### config.mk
export PLATFORM = ihp-sg13g2
export DESIGN_NAME = controlador_display
export DESIGN_NICKNAME = d
export VERILOG_FILES = /design/src/rtl/controlador_display.sv
export SDC_FILE = /design/constraint.sdc
export NUM_CORES = 1
export LEC_CHECK = 0
export ABC_CLOCK_PERIOD_IN_PS = 2800
export BUFFER_PORTS_ARGS = -buffer_cell sg13g2_buf_4
export CAP_MARGIN = 40
export CORE_ASPECT_RATIO = 1.2
export CORE_MARGIN = 20
export CORE_UTILIZATION = 50
export CTS_CLUSTER_SIZE = 8
export DETAILED_ROUTE_END_ITERATION = 10
export PLACE_DENSITY = 0.72
export SLEW_MARGIN = 20
export SYNTH_ARGS = -nofsm -noshare
export SYNTH_HDL_FRONTEND = slang
export SYNTH_SLANG_ARGS = --single-unit
### constraint.sdc
create_clock -name clock -period 2.8 [get_ports clock]
set_input_delay 0.14 -clock clock [delete_from_list [all_inputs] [get_ports clock]]
set_output_delay 0.14 -clock clock [all_outputs]
set_load 0.02 [all_outputs]
### src/rtl/controlador_display.sv
// Time-multiplexed driver for a three-digit common-anode seven-segment display.
// Scans sign, tens and units in turn; segment and digit-select lines are active-low
// and registered so the pads see glitch-free transitions.
module controlador_display #(
  parameter int unsigned DIVISOR = 50000
) (
  input  logic       clock,
  input  logic       reset,
  input  logic       atualizar,
  input  logic       habilitar,
  input  logic       sinal,
  input  logic [3:0] dezena,
  input  logic [3:0] unidade,
  output logic [6:0] seg,
  output logic [2:0] digito,
  output logic       quadro
);

  localparam int unsigned CW = (DIVISOR > 1) ? $clog2(DIVISOR) : 1;
  localparam logic [CW-1:0] ContMax = CW'(DIVISOR - 1);

  localparam logic [6:0] SegBlank = 7'h7F;
  localparam logic [6:0] SegMinus = 7'h3F;
  localparam logic [6:0] SegErr   = 7'h06;

  logic [CW-1:0] cont_q, cont_d;
  logic [1:0]    indice_q, indice_d;
  logic          s_q, s_d;
  logic [3:0]    d_q, d_d;
  logic [3:0]    u_q, u_d;
  logic [6:0]    seg_q, seg_d;
  logic [2:0]    digito_q, digito_d;
  logic          quadro_q, quadro_d;
  logic          slot_end;

  // Digit glyph lookup for valid BCD values; anything above 9 shows 'E'.
  function automatic logic [6:0] glyph(input logic [3:0] v);
    logic [6:0] g;
    case (v)
      4'd0:    g = 7'h40;
      4'd1:    g = 7'h79;
      4'd2:    g = 7'h24;
      4'd3:    g = 7'h30;
      4'd4:    g = 7'h19;
      4'd5:    g = 7'h12;
      4'd6:    g = 7'h02;
      4'd7:    g = 7'h78;
      4'd8:    g = 7'h00;
      4'd9:    g = 7'h10;
      default: g = SegErr;
    endcase
    return g;
  endfunction

  // Capture, prescaler, slot index and frame pulse next-state.
  always_comb begin
    s_d      = s_q;
    d_d      = d_q;
    u_d      = u_q;
    cont_d   = cont_q + CW'(1);
    indice_d = indice_q;
    slot_end = (cont_q == ContMax);
    if (atualizar) begin
      s_d = sinal;
      d_d = dezena;
      u_d = unidade;
    end
    if (slot_end) begin
      cont_d   = '0;
      indice_d = (indice_q == 2'd2) ? 2'd0 : indice_q + 2'd1;
    end
    quadro_d = slot_end && (indice_q == 2'd2);
  end

  // Output pattern decoded from the current slot and the captured registers only.
  always_comb begin
    seg_d    = SegBlank;
    digito_d = 3'b111;
    if (habilitar) begin
      unique case (indice_q)
        2'd0: begin
          digito_d = 3'b011;
          seg_d    = s_q ? SegMinus : SegBlank;
        end
        2'd1: begin
          digito_d = 3'b101;
          seg_d    = (d_q == 4'd0) ? SegBlank : glyph(d_q);
        end
        2'd2: begin
          digito_d = 3'b110;
          seg_d    = glyph(u_q);
        end
        default: begin
          digito_d = 3'b111;
          seg_d    = SegBlank;
        end
      endcase
    end
  end

  // State registers; synchronous reset wins over capture and prescaler advance.
  always_ff @(posedge clock) begin
    if (reset) begin
      cont_q   <= '0;
      indice_q <= 2'd0;
      s_q      <= 1'b0;
      d_q      <= 4'd0;
      u_q      <= 4'd0;
      seg_q    <= SegBlank;
      digito_q <= 3'b111;
      quadro_q <= 1'b0;
    end else begin
      cont_q   <= cont_d;
      indice_q <= indice_d;
      s_q      <= s_d;
      d_q      <= d_d;
      u_q      <= u_d;
      seg_q    <= seg_d;
      digito_q <= digito_d;
      quadro_q <= quadro_d;
    end
  end

  assign seg    = seg_q;
  assign digito = digito_q;
  assign quadro = quadro_q;

endmodule

## Word-level counts from Yosys, hierarchy flattened

Memory sizes are Yosys's and may differ from the RTL's. A register that Yosys moved wholly into a read port is not among the register bits.
Index checks and enable logic that the tools add are counted.

| cells by class | value |
|---|---|
| divide/modulo/power cells | 0 |
| multiply operators | 0 |
| equality and inequality tests | 3 |
| bitwise operators | 1 |
| $lt $le $gt $ge | 0 |
| add/sub/neg operators | 2 |
| muxes and demuxes | 9 |
| reduce and logical (&&, ||, !) cells | 5 |
| shift-type cells | 0 |

Operators with widths:

| kind | count |
|---|---|
| case mux 7 bit (3 select lines) | 1 |
| adder 16 x 1 -> 16 bit (second input constant) | 1 |
| equality test 16 bit (second input constant) | 1 |
| 2-to-1 mux 4 bit | 4 |
| 2-to-1 mux 7 bit | 2 |
| case mux 3 bit (3 select lines) | 1 |
| logical NOT 4 bit | 1 |
| OR reduction 2 bit | 2 |
| adder 2 x 1 -> 2 bit (second input constant) | 1 |
| equality test 2 x 1 -> 1 bit (second input constant) | 1 |
| equality test 2 bit (second input constant) | 1 |
| logical NOT 2 bit | 1 |
| 2-to-1 mux 2 bit | 1 |
| logical AND 1 bit | 1 |
| inverter 1 bit | 1 |

| storage, ports and cells | value |
|---|---|
| input port bits | 13 |
| latch bits | 0 |
| bits in registers | 38 |
| bits in writable memories | 0 |
| memories kept | 2 |
| output and inout bits | 11 |
| memory bits (read-only) | 224 |

Memories:

| name | depth | width | read ports | clocked after Yosys merged registers in | wr ports | line | source |
|---|---|---|---|---|---|---|---|
| (name not given) | 16 | 7 | 1 | 1 | 0 | 39 | `case (v)` |
| (name not given) | 16 | 7 | 1 | 1 | 0 | 39 |  |

## Logic depth before layout (Yosys ltp)

Gate-level depths: netlist of run 1.

| logic depth | value |
|---|---|
| depth in word-level cells | 3 |
| mapped depth | 6 |
| depth with buffers taken out | 5 |

## Worst setup path after synthesis of run 1

No wires, ideal clock.

| timing | value |
|---|---|
| path kind | flip-flop to flip-flop |
| start point | register cont_q[1] |
| end point | register cont_q[11] |
| stages on the path, launching flop included | 6 |
| arrival | 881 ps |
| period minus slack after synthesis | 1000 ps |
| setup slack | 1800 ps |
| path through | dfrbpq_1 > nand4_1 > or4_1 > o21ai_1 > buf_8 > nor2_2 |

| on the way | value |
|---|---|
| cells in the longest elaborated chain, start to end | 2 |
| elaborated cells between the ends (all ways) | 3 |

RTL lines:

| item | line | source |
|---|---|---|
| from (decl) | 26 | `logic [CW-1:0] cont_q, cont_d;` |
| from (signal assigned) | 113 | `cont_q <= cont_d;` |
| branches (longest 2 deep; another with adder 16 x 1 -> 16 bit) | - |  |

Parallel ways; which one is timed is not known.
A chain may end at the register's enable or synchronous reset.

## Worst setup path after layout of run 1

| timing | value |
|---|---|
| start point | register cont_q[0] |
| end point | register cont_q[13] |

The elaborated chain is that of the path after synthesis.

==> results of run 1 <==
-- layer usage --
metal | up-vias | track usage (%)
Metal1 | 955 | -
Metal2 | 717 | 13.7
Metal3 | 21 | 7.39
Metal4 | 0 | 0
Metal5 | - | 0
-- logic make-up (layout without fill, tap and decap cells) --
family	count (synthesis)	after routing	share of synthesized area, %
other	1	52	0.165
and+or+nand+nor	105	105	21.2
muxes	8	8	3.48
xor gates and xnor gates	19	19	6.29
buffers and inverters	18	53	3.68
DFF	52	52	58.1
AOI/OAI and AO/OA	34	34	7.11
-- worst paths after layout --
path	from	slack (ps)	end
worst max-delay path	cont_q[0]	1270	cont_q[13]
worst min-delay path	reset	60	indice_q[0]
worst min register to register	flip-flop	320	seg[0]
worst max register to register	cont_q[0]	1270	cont_q[13]
-- report_power, final --
part	switching (mW)	internal, mW
clock network	0.153	0.123
logic	0.0423	0.0330
registers	0.00761	1.01
total	0.203	1.17
-- Yosys cell counts --
library cell and n:
nand4_1 5, a21oi_1 15, buf_8 3, and2_1 3
tiehi 1, nor2b_1 9, nor4_1 7, or4_1 1
nor2b_2 1, nand2b_1 5, o21ai_1 17, buf_1 3
nand2_1 18, xnor2_1 13, nand3b_1 1, a22oi_1 2
inv_1 11, buf_2 1, nand3_1 10, mux2_2 4
nor3_1 5, dfrbpq_1 52, nor2_2 9, mux2_1 4
and4_1 2, xor2_1 6, nor2_1 29
-- area by class of cell --
type | count | area [µm²]
timing repair buffer | 29 | 377
clock buffer | 9 | 131
multi-input combinational | 166 | 1670
clock inverter | 4 | 21.8
inverter | 11 | 59.9
fill | 429 | 3170
sequential | 52 | 2550
tie | 52 | 377
-- worst register-to-register path, stage by stage, from the launching register on --
cell and delay, ps:
dfrbpq_1 240, nand4_1 270, or4_1 300, o21ai_1 250, buf_1 280, nor2_2 80
-- stage by stage --
stage / hold WS [ps] / utilization [%] / power (mW) / cell area (µm²)
final: 64.1 / 62.1 / 1.37 / 5180
after global routing: 40.7 / 62.1 / 1.42 / 5180
after CTS: 54.3 / 62.1 / 1.38 / 5180
after detailed placement: 298 / 60.3 / 1.11 / 5030
after global placement: 302 / 60.3 / 1.11 / 5030
after floorplan: 201 / - / 1.09 / 4760
==> reports/results.txt, run 1 <==
CTS buffer count: 9
DR vias/cell: 5.24
Routed WL: 6.14 mm
HPWL after DPL: 4.84 mm
Clock latency on the worst-skew pair: 230 ps
Fin crit period: 1530 ps
Commonest non-fill, non-tap cells in the layout: dfrbpq_1, tiehi, buf_4
Metal4 WL: 132 µm
WP data arrival: 1650 ps
Clk sinks: 52
Synth-to-Final Area Change: 18.2%
Total GRT Usage: 5.06%
Max-cap violation count: 0
Slew margin rel.: 89.0%
Core Area: 8350 µm²
Slowest stage delay, CP: 300 ps
Least-Margin Pin Slew: 275 ps
Ys Warns: 1
Final #Nets: 334
Initial Utilization: 52.5%
HP Class: in2reg
Synth Cell Area: 4390 µm²
Routed length on Metal3: 2.54 mm
Synthesized instance count: 237
Cell taking the most area after synthesis: dfrbpq_1
Largest net degree at the start of global routing: 9
Top Layer Used: Metal4
Startpoint types: flip-flop
Clock-pin transition on the worst setup and hold timing paths: 50 ps
CTS max path bufs: 2
Leakage: 222 nW
Synth Register Bits: 52
CTS root buf: buf_4
TritonCTS clock tree: done
Initial antenna violation count: 0
Req. time, crit path: 2910 ps
Critical path buffer and inverter count: 1
Register area share after synthesis: 58.1%
CTS hold repair buffers: 0
N_taps: 0
RSZ-0062 raised after global routing: false
Status: complete, no violations
FMAX: 0.652 GHz
Setup ws final: 1270 ps
Post-route ant nets: 0
CP Depth: 5
Final worst path period share: 54.8%
Unique cell type count in the Yosys netlist: 27
1st-iter DRT viols: 118
Metal2 WL: 3.46 mm
Vias in the first global route: 1,719
Filler-free cell count of the finished design: 323
Reg2Reg Depth: 5
Max-slew violations: 0
Total I/O pin count: 24
Worst Setup Path Type: reg2reg
Crit-path cells: nand4_1 -> or4_1 -> o21ai_1 -> buf_1 -> nor2_2
First-pass GRT wire length: 9.96 mm
TritonRoute pass-1 iters: 4
Dpl cells: 310
Slowest CP cell: or4_1
GP Congestion: 0.490
Final hold vios: 0
Placement Rows: 26
Setup Buffers After CTS: 0
Number of max-fanout violations in the final report: 0
Final Setup Violations: 0
Maximum level of the CTS H-tree: 3
Syn Area/Cell: 18.5 µm²
PostCTS Resize Cnt: 0
Die area: 17,900 µm²
Drt drc: 0
Post-synth top area share: 58.1%
Synth top area cells: dfrbpq_1, nor2_1, xnor2_1, o21ai_1, a21oi_1
Ratio of cells with drive above 1 in the final layout: 14.2%
Antenna cells: 0
CP top delay family: simple AND/OR/NAND/NOR gates
# port buffers: 23
Worst vdd ir: 1.35 mV
Pwr Density: 265 nW/µm²
Hold path cells: 2
CP endpoint kind: flip-flop
Die W: 125 µm
Setup_tns: 0 ps
Congestion Overflow GR: 0
Via count: 1,693
CP max FO: 8
Post-place setup slack: 1260 ps
Clk_skew: 7.61 ps
DR WL/cell: 19.0 µm
Die Y: 143 µm
Power figures use the tool's default switching activity.
==> inputs of run 2 (changes only) <==
- ABC_AREA: default -> 1
- ABC_CLOCK_PERIOD_IN_PS: 2800 -> 1400
- PLACE_DENSITY: 0.72 -> 0.76
- clock period: 2.8 -> 1.4 ns (I/O delays scaled with it)
==> run 2 against run 1 <==
Sequential power grew 100%. Design area shrank 2.7%. Clock skew shrank 1.5 ps. Count of clock-buffer cells in the layout is the same. Non-clock buffer count grew 3. Clock power grew 100%. Critical endpoint is now cont_q[15]. Die area shrank 4.3%. Critical path depth grew 5. Sequential cell count is the same.
==> reports/results.txt, run 2 <==
CP endpoint kind: flip-flop
Net switching power: 0.405 mW
CTS max path bufs: 2
WP data arrival: 1430 ps
N_taps: 0
Post-place setup slack: 45.4 ps
Unique cell type count in the Yosys netlist: 22
TritonRoute pass-1 iters: 4
Clk_skew: 6.09 ps
Least-Margin Pin Slew: 362 ps
FMAX: 0.764 GHz
FF+latch area: 2550 µm²
Maximum level of the CTS H-tree: 3
Net Sw Frac: 14.8%
Drt drc: 0
Ratio of cells with drive above 1 in the final layout: 13.3%
Synth-to-Final Area Change: 22.5%
Leakage: 195 nW
Final Setup Violations: 0
Clock latency on the worst-skew pair: 240 ps
# port buffers: 23
Synth Cell Area: 4120 µm²
Number of max-fanout violations in the final report: 0
Clk sinks: 52
FF-to-FF Start: cont_q[2]
Startpoint types: flip-flop
Total I/O pin count: 24
Setup ws final: 91.7 ps
Fin crit period: 1310 ps
CTS buffer count: 9
Register area share after synthesis: 61.9%
Status: complete, no violations
Via count: 1,642
Synth Register Bits: 52
Core Area: 7800 µm²
HP Class: in2reg
Area occupied by multi-input gates: 1360 µm²
Worst vdd ir: 2.55 mV
DR vias/cell: 4.86
Req. time, crit path: 1520 ps
Vias in the first global route: 1,663
P_int: 2.34 mW
Largest net degree at the start of global routing: 9
Max-cap violation count: 0
Setup_tns: 0 ps
HP Start: sinal
Top_reg_cell synth: dfrbpq_1
GP Congestion: 0.496
Fin Hold WS: 41.1 ps
Routed WL: 5.76 mm
Post-synth top area share: 61.9%
Die W: 123 µm
Worst Setup Path Type: reg2reg
Placement Rows: 25
Antenna cells: 0
CP max FO: 4
DR WL/cell: 17.0 µm
Most frequent cell after synthesis: nor2_1
Slew margin rel.: 85.6%
Synth top area cells: dfrbpq_1, nor2_1, nor3_1, inv_1, nand2_1
Seq pwr share: 75.0%
Pwr Density: 544 nW/µm²
Cell taking the most area after synthesis: dfrbpq_1
Syn Area/Cell: 16.8 µm²
HPWL after DPL: 4.57 mm
Final hold vios: 0
Initial Utilization: 52.7%
Commonest non-fill, non-tap cell in the layout: nor2_1
Final worst path period share: 93.5%
Die area: 17,100 µm²
Clock share of power: 20.2%
Congestion Overflow GR: 0
Clock-pin transition on the worst setup and hold timing paths: 50 ps
Initial antenna violation count: 0
Ys Warns: 1
Max-slew violations: 0
Final #Nets: 349
Synth top cells by count: nor2_1, dfrbpq_1, inv_1
Total GRT Usage: 5.17%
Final Power: 2.74 mW
Combinational share of power: 4.8%
TritonCTS clock tree: done
Die Y: 139 µm
Post-route ant nets: 0
1st-iter DRT viols: 108
CTS root buf: buf_4
First-pass GRT wire length: 9.73 mm
Synthesized instance count: 245
Commonest non-fill, non-tap cells in the layout: nor2_1, dfrbpq_1, tiehi
Critical Path Start: cont_q[2]
# fillers: 403
==> run 2: cell types whose count changed after synthesis, sizes merged, moves of 4 or more <==
cell / before / now
buf: 7 / 3
xor2: 6 / 0
inv: 11 / 32
nand2: 18 / 25
xnor2: 13 / 0
nand3: 10 / 4
nor2b: 10 / 2
nor2: 38 / 59
nor3: 5 / 28
mux2: 8 / 0
nor4: 7 / 3
==> run 2: kinds of logic (layout without fill, tap and decap cells) <==
family,Yosys count,count (layout),synth area share (%)
other,1,52,0.176
AO/OA/AOI/OAI,30,30,6.83
AND/OR/NAND/NOR,127,127,26.0
buffers and inverters,35,77,5.07
flip-flops,52,52,61.9
==> run 2: layout make-up <==
| cell class | instances | area share, % |
|---|---|---|
| Multi-Input combinational cell | 157 | 27.0 |
| Timing Repair Buffer | 32 | 8.24 |
| Tie cell | 52 | 7.48 |
| Inverter | 32 | 3.71 |
| Sequential cell | 52 | 50.5 |
| Clock buffer | 9 | 2.59 |
| Clock inverter | 4 | 0.432 |
==> run 2: power by group through the flow <==
stage	clock network [mW]	logic [mW]	registers, mW
2_1_floorplan	0	0.0865	2.08
3_3_place_gp	0	0.127	2.08
3_5_place_dp	0	0.130	2.08
4_1_cts	0.577	0.132	2.05
5_1_grt	0.629	0.153	2.06
6_report	0.554	0.133	2.06
==> run 2: final timing paths <==
kind / end / cells past startpoint / slack, ps
worst max-delay path: cont_q[15] / 10 / 90
worst max register to register: cont_q[15] / 10 / 90
worst min-delay path: s_q / 3 / 40
worst min register to register: cont_q[0] / 1 / 280
==> run 2: through the flow <==
stage / utilization, % / area [µm²] / cells
6_report: 64.6 / 5040 / 338
5_1_grt: 64.6 / 5040 / 338
4_1_cts: 64.3 / 5020 / 337
3_5_place_dp: 62.1 / 4850 / 323
3_3_place_gp: 62.1 / 4850 / 323
2_1_floorplan: - / 4490 / 296
==> run 2: worst max-delay path: stages (launching register included) <==
cell and delay (ps):
dfrbpq_1 250, inv_8 40, nor3_2 100, nand4_1 100
buf_4 110, nor3_2 110, nand3_1 110, nor3_2 160
nand2_2 80, nand2b_2 40, nor2b_2 90
==> run 2: metal layers <==
layer / wire, µm / vias up / track usage, %
Metal5: 0 / - / 0
Metal4: 11 / 0 / 0
Metal3: 2260 / 2 / 7.37
Metal2: 3490 / 674 / 14.3
Metal1: - / 966 / -
==> run 2: timing repair <==
| action | 4_1_cts | 5_1_grt |
|---|---|---|
| endpoints found under the setup margin | 0 | 4 |
| hold endpoints to repair | 1 | 0 |
| setup buffers | 0 | 1 |
| resized for setup | 0 | 1 |
| hold buffers | 1 | 0 |
